## src/rtl/store_pkg.sv

```systemverilog
// rtl/store_pkg.sv - shared types and byte-lane helpers for the store buffer
//   mem_size_t    : access size, encoded like funct3[1:0] (SB=00, SH=01, SW=10)
//   store_entry_t : one buffered store (valid, committed, addr, data, size, tag)
//   size_mask     : byte-enable mask for a size at a given addr[1:0]
//   lane_data     : low-aligned data replicated into every candidate byte lane
//   size_misaligned : true when an access is not naturally aligned
package store_pkg;

    typedef enum logic [1:0] {
        SB = 2'b00,
        SH = 2'b01,
        SW = 2'b10
    } mem_size_t;

    // Tags are trace-only; the entry carries a fixed-width field and narrower
    // ROB tags are zero-extended into it.
    localparam int MAX_TAG_W = 8;

    typedef struct packed {
        logic                 valid;
        logic                 committed;
        logic [31:0]          addr;
        logic [31:0]          data;
        mem_size_t            size;
        logic [MAX_TAG_W-1:0] tag;
    } store_entry_t;

    function automatic logic [3:0] size_mask(input mem_size_t size, input logic [1:0] addr_lo);
        case (size)
            SB:      size_mask = 4'b0001 << addr_lo;
            SH:      size_mask = addr_lo[1] ? 4'b1100 : 4'b0011;
            SW:      size_mask = 4'b1111;
            default: size_mask = 4'b0000;
        endcase
    endfunction

    // Replication puts the low bytes in every lane the strobe could select,
    // so no shifter is needed.
    function automatic logic [31:0] lane_data(input mem_size_t size, input logic [31:0] data);
        case (size)
            SB:      lane_data = {4{data[7:0]}};
            SH:      lane_data = {2{data[15:0]}};
            default: lane_data = data;
        endcase
    endfunction

    // The unused encoding 11 is treated as misaligned so it is never stored.
    function automatic logic size_misaligned(input mem_size_t size, input logic [1:0] addr_lo);
        case (size)
            SB:      size_misaligned = 1'b0;
            SH:      size_misaligned = addr_lo[0];
            SW:      size_misaligned = |addr_lo;
            default: size_misaligned = 1'b1;
        endcase
    endfunction

endpackage

```

## src/rtl/store_lane_align.sv

```systemverilog
// rtl/store_lane_align.sv - converts a low-aligned store into memory byte lanes
//   size    : access size (mem_size_t encoding)
//   addr_lo : byte address bits [1:0]
//   data    : low-aligned store data
//   wstrb   : byte enables
//   wdata   : lane-aligned write data
module store_lane_align
    import store_pkg::*;
(
    input  logic [1:0]  size,
    input  logic [1:0]  addr_lo,
    input  logic [31:0] data,
    output logic [3:0]  wstrb,
    output logic [31:0] wdata
);

    assign wstrb = size_mask(mem_size_t'(size), addr_lo);
    assign wdata = lane_data(mem_size_t'(size), data);

endmodule

```

## src/rtl/store_buffer.sv

```systemverilog
// rtl/store_buffer.sv - in-order store buffer with commit, drain, flush and load forwarding
//   clk_in, rst_in                     : clock, synchronous active-high reset
//   enq_*                              : executed store in (valid/ready handshake)
//   commit_in, flush_in                : ROB commit of oldest uncommitted store, squash
//   ld_addr_in, ld_size_in, fwd_*      : same-cycle load forwarding query
//   mem_*                              : committed store drain to data memory
//   misalign_out                       : one-cycle pulse on a rejected misaligned store
//   empty_out                          : no entries held
module store_buffer
    import store_pkg::*;
#(
    parameter int DEPTH = 4,
    parameter int TAG_W = 4
) (
    input  logic             clk_in,
    input  logic             rst_in,
    input  logic             enq_valid_in,
    output logic             enq_ready_out,
    input  logic [31:0]      enq_addr_in,
    input  logic [31:0]      enq_data_in,
    input  logic [1:0]       enq_size_in,
    input  logic [TAG_W-1:0] enq_tag_in,
    input  logic             commit_in,
    input  logic             flush_in,
    input  logic [31:0]      ld_addr_in,
    input  logic [1:0]       ld_size_in,
    output logic             fwd_hit_out,
    output logic [31:0]      fwd_data_out,
    output logic             fwd_stall_out,
    output logic             mem_we_out,
    input  logic             mem_ready_in,
    output logic [29:0]      mem_addr_out,
    output logic [31:0]      mem_wdata_out,
    output logic [3:0]       mem_wstrb_out,
    output logic             misalign_out,
    output logic             empty_out
);

    localparam int PTR_W = $clog2(DEPTH);
    localparam int CNT_W = PTR_W + 1;
    localparam logic [CNT_W-1:0] FULL_COUNT = CNT_W'(DEPTH);
    localparam logic [CNT_W-1:0] CNT_ONE    = CNT_W'(1);
    localparam logic [PTR_W-1:0] PTR_ONE    = PTR_W'(1);

    store_entry_t entries [DEPTH];

    logic [PTR_W-1:0] head;
    logic [PTR_W-1:0] cptr;
    logic [PTR_W-1:0] tail;
    logic [PTR_W-1:0] cptr_next;
    // count: all held entries; ccount: committed entries not yet drained.
    logic [CNT_W-1:0] count;
    logic [CNT_W-1:0] ccount;
    logic [CNT_W-1:0] count_next;
    logic [CNT_W-1:0] ccount_next;
    logic             misalign_q;

    logic enq_try;
    logic enq_bad;
    logic push;
    logic pop;
    logic com;

    // Readiness is from registered count only; a same-cycle drain does not help.
    assign enq_ready_out = (count != FULL_COUNT);
    assign empty_out     = (count == '0);
    assign misalign_out  = misalign_q;

    assign enq_bad = size_misaligned(mem_size_t'(enq_size_in), enq_addr_in[1:0]);
    assign enq_try = enq_valid_in && enq_ready_out && !flush_in;
    assign push    = enq_try && !enq_bad;
    assign mem_we_out = entries[head].valid && entries[head].committed;
    assign pop     = mem_we_out && mem_ready_in;
    // Only registered-valid entries can commit, so a same-cycle enqueue is excluded.
    assign com     = commit_in && entries[cptr].valid && !entries[cptr].committed;
    assign cptr_next = com ? cptr + PTR_ONE : cptr;

    always_comb begin
        ccount_next = ccount;
        if (com && !pop) begin
            ccount_next = ccount + CNT_ONE;
        end else if (!com && pop) begin
            ccount_next = ccount - CNT_ONE;
        end
        // After a flush only committed entries remain.
        if (flush_in) begin
            count_next = ccount_next;
        end else if (push && !pop) begin
            count_next = count + CNT_ONE;
        end else if (!push && pop) begin
            count_next = count - CNT_ONE;
        end else begin
            count_next = count;
        end
    end

    always_ff @(posedge clk_in) begin
        if (rst_in) begin
            head       <= '0;
            cptr       <= '0;
            tail       <= '0;
            count      <= '0;
            ccount     <= '0;
            misalign_q <= 1'b0;
            for (int i = 0; i < DEPTH; i++) begin
                entries[i].valid     <= 1'b0;
                entries[i].committed <= 1'b0;
            end
        end else begin
            misalign_q <= enq_try && enq_bad;
            count      <= count_next;
            ccount     <= ccount_next;
            cptr       <= cptr_next;
            if (pop) begin
                entries[head].valid     <= 1'b0;
                entries[head].committed <= 1'b0;
                head                    <= head + PTR_ONE;
            end
            if (com) begin
                entries[cptr].committed <= 1'b1;
            end
            if (flush_in) begin
                tail <= cptr_next;
                for (int i = 0; i < DEPTH; i++) begin
                    // The entry committed this same cycle survives the flush.
                    if (entries[i].valid && !entries[i].committed &&
                        !(com && (PTR_W'(i) == cptr))) begin
                        entries[i].valid <= 1'b0;
                    end
                end
            end else if (push) begin
                entries[tail] <= '{valid:     1'b1,
                                   committed: 1'b0,
                                   addr:      enq_addr_in,
                                   data:      enq_data_in,
                                   size:      mem_size_t'(enq_size_in),
                                   tag:       MAX_TAG_W'(enq_tag_in)};
                tail <= tail + PTR_ONE;
            end
        end
    end

    store_lane_align u_drain_align (
        .size    (entries[head].size),
        .addr_lo (entries[head].addr[1:0]),
        .data    (entries[head].data),
        .wstrb   (mem_wstrb_out),
        .wdata   (mem_wdata_out)
    );
    assign mem_addr_out = entries[head].addr[31:2];

    // Forwarding: walk oldest to youngest so younger bytes overwrite older ones.
    logic [PTR_W-1:0] fwd_idx;
    logic [3:0]       fwd_smask;
    logic [31:0]      fwd_sdata;
    logic [3:0]       fwd_cov;
    logic [31:0]      fwd_merged;
    logic [3:0]       ld_mask;
    logic [3:0]       ld_covered;
    logic [31:0]      ld_byte_mask;

    always_comb begin
        fwd_idx    = '0;
        fwd_smask  = '0;
        fwd_sdata  = '0;
        fwd_cov    = '0;
        fwd_merged = '0;
        for (int i = 0; i < DEPTH; i++) begin
            fwd_idx = head + PTR_W'(i);
            if (entries[fwd_idx].valid &&
                entries[fwd_idx].addr[31:2] == ld_addr_in[31:2]) begin
                fwd_smask = size_mask(entries[fwd_idx].size, entries[fwd_idx].addr[1:0]);
                fwd_sdata = lane_data(entries[fwd_idx].size, entries[fwd_idx].data);
                for (int b = 0; b < 4; b++) begin
                    if (fwd_smask[b]) begin
                        fwd_cov[b]          = 1'b1;
                        fwd_merged[8*b +: 8] = fwd_sdata[8*b +: 8];
                    end
                end
            end
        end
    end

    assign ld_mask      = size_mask(mem_size_t'(ld_size_in), ld_addr_in[1:0]);
    assign ld_covered   = fwd_cov & ld_mask;
    assign ld_byte_mask = {{8{ld_mask[3]}}, {8{ld_mask[2]}}, {8{ld_mask[1]}}, {8{ld_mask[0]}}};
    assign fwd_hit_out   = (ld_mask != 4'b0000) && (ld_covered == ld_mask);
    assign fwd_stall_out = (ld_covered != 4'b0000) && !fwd_hit_out;
    assign fwd_data_out  = fwd_hit_out ? (fwd_merged & ld_byte_mask) : 32'h0;

    // Tags are carried for trace visibility only.
    logic unused_tags;
    always_comb begin
        unused_tags = 1'b0;
        for (int i = 0; i < DEPTH; i++) begin
            unused_tags = unused_tags ^ (^entries[i].tag);
        end
    end

    always_ff @(posedge clk_in) begin
        if (!rst_in) begin
            assert (count <= FULL_COUNT);
            assert (ccount <= count);
            assert (!(pop && count == '0));
            assert (!(push && !pop && !flush_in && count == FULL_COUNT));
        end
    end

endmodule

```

## config.mk

```make
export PLATFORM = ihp-sg13g2
export DESIGN_NAME = store_buffer
export DESIGN_NICKNAME = d
export VERILOG_FILES = /design/src/rtl/store_pkg.sv /design/src/rtl/store_lane_align.sv /design/src/rtl/store_buffer.sv
export SDC_FILE = /design/constraint.sdc
export NUM_CORES = 1
export LEC_CHECK = 0
export BUFFER_PORTS_ARGS = -buffer_cell sg13g2_buf_4
export CAP_MARGIN = 20
export CORE_MARGIN = 24
export CORE_UTILIZATION = 40
export DETAILED_ROUTE_END_ITERATION = 10
export PLACE_DENSITY = 0.58
export SYNTH_ARGS = -nofsm -noshare
export SYNTH_HDL_FRONTEND = slang
export SYNTH_SLANG_ARGS = --single-unit
export TNS_END_PERCENT = 50
```

## constraint.sdc

```tcl
create_clock -name clk_in -period 5.6 [get_ports clk_in]
set_input_delay 1.12 -clock clk_in [delete_from_list [all_inputs] [get_ports clk_in]]
set_output_delay 1.12 -clock clk_in [all_outputs]
set_load 0.005 [all_outputs]
```

==> metrics.yaml, run 1 <==
yosys:
  yosys_warnings: 1
  ys_seq_elements: 287
  ys_types: 37
  avgSynthCellArea_um2: 18.1
  dominantRegCellSynth: "dfrbpq_1"
  syn_inst: 2406
  seq_area_frac_synth_pct: 32.4
  synth_area_um2: 43500
sta:
  final.min_clock_period_ps: 5290
  rsz0062_at_grt: "no"
  fmax_mhz: 189
  final_max_slew_viol_count: 0
  drv_fanout: 0
  max_slew_margin_pct: 76.2
  tightest_slew_ps: 598
  setup_viol: 0
  fin_skew_ps: 13.8
  setup-tns-final_ps: 0
  fin_crit_sh_pct: 94.4
  finalHoldViolCount: 0
setup_path:
  cp.arrival_ps: 4170
  required_ps: 4480
  critPathLaunchType: "flop"
  critPathCaptureType: "primary output"
  critPathMaxFanout: 8
  critical_path_class: "reg -> out"
layout:
  num_antenna_cells: 0
  design_area_um2: 48600
  final_core_util_pct: 45.4
  multi_input_comb_area_um2: 25200
  drive_above_1_share_pct: 10.8
  n_fill_cell: 6206
  synthToLayoutAreaGrowth_pct: 11.9
  seq_area_um2: 14100
  fin_nets: 2846
floorplanning:
  coreArea_um2: 107000
  tap_cells: 0
  start_util_pct: 40.6
  die_w_um: 378
  rows: 86
  die_y_um: 378
  ios: 214
  die_area_um2: 143000
routing:
  initialDrtViolationCount: 1381
  wl_per_cell_um: 41.5
  ant_nets: 0
  route.detailed.drc: 0
  wl_um: 114000
  vias: 19400
  viasPerCell: 7.09
  drt_pass1_iterations: 5
cts:
  postCtsSetupRepairBufs: 0
  tritoncts: "built"
  cts.sinks: 287
  cts_hold_buf: 0
  cts_buffers: 45
  cts_resized: 0
  htree_levels: 3
  clockBufferDepth: 3
  clkLatencyLatePin_ps: 290
  clk_pin_slew_ps: 20
  cts_root_buffer: "buf_16"
pwr:
  power_mw: 6.16
  p_per_area_nw_per_um2: 127
  ir_drop_mv: 1.90
  p_leak_nw: 3950
place:
  io_buffers: 209
  dp_hpwl_um: 93800
  gp_congestion: 0.625
  placed_area_um2: 46400
grt:
  globalRoute.totalOverflow: 0
  antenna_found_initial: 0
  track_usage_pct: 10.1
  grt_max_degree: 9
  grt_pass1_vias: 19900
  grt_first_pass_wirelength_um: 163000
run_status:
  outcome: "finished, final reports clean"
worst_hold_path:
  hp-class: "reg -> reg"
job:
  maxCapViolCount: 0
state kept, by name, indices dropped and copies added (netlist names), named ones only:
signal and cells:
cptr 2, ccount 3, head 2, misalign_out 1
tail 2, entries 272, count 3
metal layers:
layer	wire length (µm)	GRT usage, %	vias to the layer above
Metal1	-	-	9355
Metal2	54900	23.8	9324
Metal3	51900	16.6	713
Metal4	6290	0.616	16
Metal5	431	0.0977	-
through the flow:
step | setup WS (ps) | hold slack (ps) | cells
5_1_grt | 35.5 | 358 | 2739
3_5_place_dp | 505 | 333 | 2689
2_1_floorplan | 1610 | 291 | 2692
6_report | 312 | 344 | 2739
4_1_cts | 351 | 338 | 2739
3_3_place_gp | 541 | 318 | 2689
kinds of logic (layout without fill, tap and decap cells):
kind of cell    count (synthesis)  after routing  synth area share [%]
simple gates                  530            530                  11.5
flops                         287            287                  32.4
buf+inv                       505            552                  9.61
compound gates                312            312                  7.51
xor+xnor                      102            102                  3.41
mux                           669            669                  35.6
other cells                     1            287                0.0167
worst max-delay path, cell delays in order, from the launching register on:
cell,delay [ps]
dfrbpq_1,350
buf_1,200
buf_1,240
buf_1,200
nor2b_1,80
o21ai_1,220
o21ai_1,110
a221oi_1,220
nand4_1,510
nor4_2,410
a21oi_1,130
a22oi_1,150
nand4_1,390
buf_1,290
nor4_2,240
buf_4,160
synth_stat cells (4+ instances only):
cell type / instances / area share [%]
mux4_1: 166 / 15
nor4_2: 25 / 1.3
buf_2: 56 / 1.2
nor3_1: 45 / 0.94
or4_1: 8 / 0.27
nand2b_1: 40 / 0.84
or2_1: 30 / 0.63
a21oi_1: 84 / 1.8
nor2_1: 123 / 2.1
a221oi_1: 57 / 1.9
nand4_1: 20 / 0.50
a21o_1: 12 / 0.35
and4_1: 8 / 0.27
buf_16: 4 / 0.42
nor4_1: 28 / 0.70
nand2_1: 83 / 1.4
a22oi_1: 42 / 1.0
nand3_1: 25 / 0.52
xor2_1: 16 / 0.53
mux2_1: 503 / 21
o21ai_1: 116 / 2.4
nand3b_1: 9 / 0.26
buf_8: 14 / 0.76
inv_1: 75 / 0.94
and2_1: 25 / 0.52
dfrbpq_1: 287 / 32
buf_4: 22 / 0.73
and3_1: 11 / 0.32
xnor2_1: 86 / 2.9
nor2b_1: 46 / 0.96
buf_1: 332 / 5.5
placed cells by master, fill, tap and decap left out, drive strengths merged, types with 30 or more instances in the layout:
cell type,Yosys,layout
xnor2,86,86
nor3,45,45
tiehi,1,287
nor2,123,123
a22oi,42,42
mux2,503,503
nor4,53,53
a21oi,85,85
nand2b,40,40
a221oi,57,57
nor2b,46,46
mux4,166,166
dfrbpq,287,287
buf,428,474
nand2,83,83
or2,30,30
inv,77,78
o21ai,116,116
path summary, 6_finish.rpt:
check                 start          endpoint  slack (ps)  cells past startpoint
max reg2reg        count[0]    entries[2][33]        3400                      9
min          entries[1][60]    entries[1][60]         340                      1
max                 head[1]  fwd_data_out[12]         310                     15
min reg2reg  entries[1][60]    entries[1][60]         340                      1
cell type report:
type                       count  area share [%]
inverter                      77           0.877
multi-input combinational   1613            51.8
tie                          287            4.28
clock buffer                  49            4.57
timing repair buffer         425            9.49
clock inverter                 1          0.0112
sequential                   287            28.9
power breakdown:
| part | switching (mW) | total [mW] | internal [mW] |
|---|---|---|---|
| sequential | 0.148 | 3.15 | 3.00 |
| combinational | 0.517 | 1.07 | 0.557 |
| clock | 0.659 | 1.93 | 1.27 |
No activity file was read; power rests on OpenSTA's default activity.
==> inputs of run 2 (changes only) <==
Settings changed: CTS_BUF_LIST set to sg13g2_buf_8.
==> run 2 against run 1 <==
Via count down 0.24%. Non-clock buffer count unchanged. Register-to-register slack worse by 30 ps. Global-route usage about the same. Critical path type unchanged. Maximum frequency down 1.6%. Clock power down 36%. Clock-buffer cell count up 1. First-iteration DRC count down 1.8%. Worst hold slack better by 2.4 ps. Clock skew up 9.3 ps. Cell area down 2.1%.
==> metrics.yaml, run 2 (same netlist as run 1, synthesis figures left out) <==
run_status:
  outcome: "finished, final reports clean"
sta:
  fin_skew_ps: 23.1
  fin_crit_sh_pct: 96.0
  setup_viol: 0
  final.min_clock_period_ps: 5380
  max_slew_margin_pct: 74.1
  tightest_slew_ps: 650
  fmax_mhz: 186
  finalHoldViolCount: 0
  final_max_slew_viol_count: 0
  rsz0062_at_grt: "no"
  setup-tns-final_ps: 0
  drv_fanout: 0
setup_path:
  r2r_slack_ps: 3370
  critPathCaptureType: "primary output"
  critical_path_class: "reg -> out"
  required_ps: 4480
  critPathMaxFanout: 8
  critPathLaunchType: "flop"
  cp.arrival_ps: 4260
floorplanning:
  ios: 214
  tap_cells: 0
  start_util_pct: 40.6
  rows: 86
  die_y_um: 378
  die_area_um2: 143000
  die_w_um: 378
  coreArea_um2: 107000
routing:
  wl_um: 114000
  ant_nets: 0
  route.detailed.drc: 0
  wl_metal2_um: 55200
  vias: 19400
  initialDrtViolationCount: 1356
  route.metal3.wl_um: 51800
  viasPerCell: 7.06
  drt_pass1_iterations: 5
  wl_per_cell_um: 41.4
  wl_metal4_um: 6070
layout:
  drive_above_1_share_pct: 10.9
  layoutNonFillerInstCount: 2743
  mostFrequentLayoutCell: "mux2_1"
  seq_area_um2: 14100
  num_antenna_cells: 0
  most-common-layout-cells: "mux2_1, dfrbpq_1, tiehi"
  top_regs: "entries: 272 flops, ccount: 3 flops, count: 3 flops"
  synthToLayoutAreaGrowth_pct: 9.55
  fin_nets: 2847
  multi_input_comb_area_um2: 25200
  n_fill_cell: 6292
  regMostFlops: "entries"
  largest_reg_flops: 272
pwr:
  p_sw_share_pct: 22.6
  clock_power_share_pct: 22.6
  ir_drop_mv: 1.84
  p_per_area_nw_per_um2: 114
  p_sw_mw: 1.23
  p_leak_nw: 3980
  p_comb_share_pct: 19.7
  p_int_mw: 4.21
  seq_power_share_pct: 57.7
cts:
  cts_buffers: 46
  clockBufferDepth: 3
  clk_pin_slew_ps: 30
  cts_resized: 0
  postCtsSetupRepairBufs: 0
  clkLatencyLatePin_ps: 330
  cts_hold_buf: 0
  tritoncts: "built"
  htree_levels: 3
  cts_root_buffer: "buf_8"
  cts.sinks: 287
grt:
  grt_first_pass_wirelength_um: 163000
  grt_pass1_vias: 19800
  globalRoute.totalOverflow: 0
  grt_max_degree: 9
  track_usage_pct: 10.1
  antenna_found_initial: 0
worst_hold_path:
  hp-class: "reg -> reg"
place:
  dp_hpwl_um: 93800
  dp_cells: 2689
  io_buffers: 209
  gp_congestion: 0.625
job:
  maxCapViolCount: 0
-- run 2: area by class of cell --
class / instances / area share (%)
inverter: 77 / 0.896
clock buffer: 50 / 2.48
timing repair buffer: 425 / 9.70
tie: 287 / 4.38
sequential: 287 / 29.5
clock inverter: 4 / 0.0534
multi-input combinational: 1613 / 53.0
-- run 2: final timing paths --
check | start | end | cells after the start
worst max register to register | count[0] | entries[1][28] | 8
worst min register to register | entries[3][41] | entries[3][41] | 1
worst max-delay path | head[1] | fwd_data_out[15] | 15
worst min-delay path | entries[3][41] | entries[3][41] | 1
-- run 2: per-layer routing --
metal	vias to the layer above	global-route usage, %	part of all wire [%]
Metal3	691	16.6	46
Metal4	23	0.513	5.3
Metal2	9279	23.7	49
Metal1	9368	-	-
Metal5	-	0.119	0.42
-- run 2: critical path: stages, from the launching register on --
cell      delay (ps)
dfrbpq_1         360
buf_1            200
buf_1            240
buf_1            200
nor2b_1           80
o21ai_1          250
o21ai_1          120
a221oi_1         220
nand4_1          540
nor4_2           390
a21oi_1          120
a22oi_1          150
nand4_1          390
buf_1            290
nor4_2           240
buf_4            160
-- run 2: power by group through the flow --
stage / logic (mW) / registers [mW] / clock network [mW]
floorplan: 0.718 / 3.05 / 0
global placement: 1.06 / 3.16 / 0
detailed placement: 1.06 / 3.17 / 0
CTS: 1.07 / 3.14 / 1.23
global route: 1.15 / 3.16 / 1.31
finish: 1.07 / 3.14 / 1.23
-- run 2: stage by stage --
step / worst slack (ps) / hold slack, ps / total power [mW] / util, % / area (µm²)
2_1_floorplan: 1610 / 291 / 3.77 / - / 45500
3_3_place_gp: 541 / 318 / 4.21 / 43.3 / 46400
3_5_place_dp: 505 / 333 / 4.23 / 43.3 / 46400
4_1_cts: 321 / 341 / 5.45 / 44.5 / 47600
5_1_grt: 3.78 / 360 / 5.63 / 44.5 / 47600
6_report: 225 / 346 / 5.45 / 44.5 / 47600
==> inputs of run 3 (changes only) <==
Settings changed: RECOVER_POWER set to 100, SYNTH_HIERARCHICAL set to 1.
==> run 3 against run 2 <==
Maximum frequency grew 2.6%. Critical endpoint is now fwd_data_out[30]. Critical path depth is the same. Via count grew 5.1%. Power grew 0.49%. First-iteration DRC count grew 16%.
==> metrics.yaml, run 3 <==
yosys:
  seq_area_frac_synth_pct: 32.0
  syn_inst: 2404
  synth_largest_area_cell: "dfrbpq_1"
  yosysMostFrequentCell: "mux2_1"
  ys_seq_elements: 287
  avgSynthCellArea_um2: 18.3
  dominantRegCellSynth: "dfrbpq_1"
  synth_top_area_share_pct: 32.0
  yosys_warnings: 4
  synth_area_um2: 43900
  netlist_top_cells_area: "dfrbpq_1, mux2_1, mux4_1, buf_1, xnor2_1"
  ys_types: 40
  synth.top_cells.by_count: "mux2_1, dfrbpq_1, buf_1, a21oi_1, nor2_1"
cts:
  cts_buffers: 45
  clk_pin_slew_ps: 30
  cts_root_buffer: "buf_8"
  cts_hold_buf: 0
  htree_levels: 3
  clockBufferDepth: 3
  cts_resized: 0
  cts.sinks: 287
  tritoncts: "built"
  postCtsSetupRepairBufs: 0
  clkLatencyLatePin_ps: 330
routing:
  wl_metal2_um: 59500
  route.metal3.wl_um: 51600
  vias: 20300
  ant_nets: 0
  route.detailed.drc: 0
  initialDrtViolationCount: 1574
  drt_pass1_iterations: 5
  wl_per_cell_um: 41.7
  viasPerCell: 7.10
  wl_um: 119000
  wl_metal4_um: 8080
sta:
  drv_fanout: 0
  fin_crit_sh_pct: 93.5
  rsz0062_at_grt: "no"
  final_max_slew_viol_count: 0
  tightest_slew_ps: 493
  finalHoldViolCount: 0
  fin_skew_ps: 18.2
  final.min_clock_period_ps: 5240
  fmax_mhz: 191
  setup-tns-final_ps: 0
  max_slew_margin_pct: 80.3
  setup_viol: 0
grt:
  track_usage_pct: 10.5
  grt_first_pass_wirelength_um: 170000
  grt_max_degree: 9
  antenna_found_initial: 0
  globalRoute.totalOverflow: 0
  grt_pass1_vias: 20300
floorplanning:
  ios: 214
  coreArea_um2: 108000
  die_y_um: 379
  rows: 86
  die_area_um2: 144000
  die_w_um: 379
  start_util_pct: 40.8
  tap_cells: 0
layout:
  num_antenna_cells: 0
  mostFrequentLayoutCell: "mux2_1"
  top_regs: "entries: 272 flops, ccount: 3 flops, count: 3 flops"
  seq_area_um2: 14100
  regMostFlops: "entries"
  fin_nets: 2971
  design_area_um2: 48400
  final_core_util_pct: 44.9
  multi_input_comb_area_um2: 26200
  synthToLayoutAreaGrowth_pct: 10.2
  most-common-layout-cells: "mux2_1, dfrbpq_1, tiehi"
  drive_above_1_share_pct: 7.61
  largest_reg_flops: 272
  n_fill_cell: 6347
setup_path:
  critPathCaptureType: "primary output"
  critPathLaunchType: "flop"
  critPathMaxFanout: 8
  critical_path_class: "reg -> out"
  required_ps: 4480
  cp.arrival_ps: 4120
pwr:
  p_per_area_nw_per_um2: 113
  p_leak_nw: 3950
  ir_drop_mv: 4.71
place:
  placed_area_um2: 47400
  gp_congestion: 0.599
  io_buffers: 209
  dp_hpwl_um: 98900
worst_hold_path:
  hp-class: "reg -> reg"
job:
  maxCapViolCount: 0
run_status:
  outcome: "finished, final reports clean"
## run 3: changes by cell type after synthesis, moves of 13 or more
cell      change
mux4_1       -44
mux2_1      +102
a21oi_1      +47
nor3_2       +14
nand4_1      +21
nor2b_1      +16
buf_1       -124
a221oi_1     -26
a22oi_1      -19
inv_1        -30
nand2b_1     +13
## run 3: worst max-delay path: stages, from the launching register on
cell and delay (ps):
dfrbpq_1 350, buf_2 190, buf_1 220, buf_1 300
mux4_1 300, xnor2_1 80, nand2_1 100, a221oi_1 140
nand3_1 470, or4_1 320, nand4_1 120, a21o_1 160
a22oi_1 230, buf_1 250, nor4_2 290, dlygate4sd2_1 280
## run 3: logic make-up after synthesis
group | count (synthesis) | share of synthesized area (%)
AOI/OAI and AO/OA | 306 | 6.93
xor gates and xnor gates | 102 | 3.37
buffers and inverters | 348 | 7.90
DFF | 287 | 32.0
muxes | 736 | 36.0
other | 1 | 0.0165
and+or+nand+nor | 624 | 13.7
## run 3: power breakdown
part | switching, mW | internal [mW] | total [mW]
clock network | 0.544 | 0.645 | 1.19
logic | 0.586 | 0.568 | 1.15
registers | 0.131 | 3.00 | 3.13
## run 3: final cells by class
| cell class | count | area share, % |
|---|---|---|
| Multi-Input combinational cell | 1768 | 54.2 |
| Sequential cell | 287 | 29.1 |
| Timing Repair Buffer | 425 | 9.47 |
| Clock buffer | 49 | 2.39 |
| Tie cell | 287 | 4.31 |
| Clock inverter | 1 | 0.0113 |
| Inverter | 47 | 0.544 |
## run 3: through the flow
stage	std cells	setup WS [ps]	power (mW)	hold WS [ps]
3_3_place_gp	2814	719	4.32	322
4_1_cts	2864	464	5.53	348
6_report	2864	363	5.47	344
5_1_grt	2864	94.4	5.68	358
2_1_floorplan	2690	1740	3.82	291
3_5_place_dp	2814	664	4.34	336
## run 3: path summary, 6_finish.rpt
kind,from,to,slack [ps],cells past startpoint
worst max register to register,count[0],entries[3][18],3330,9
worst min register to register,entries[3][70],entries[3][70],340,2
worst max-delay path,head[0],fwd_data_out[30],360,15
worst min-delay path,entries[3][70],entries[3][70],340,2
## run 3: per-layer routing
layer / global-route usage [%] / vias up / share of wire [%]
Metal5: 0 / - / 0.10
Metal4: 0.850 / 17 / 6.8
Metal1: - / 9698 / -
Metal3: 16.4 / 859 / 43
Metal2: 25.8 / 9770 / 50
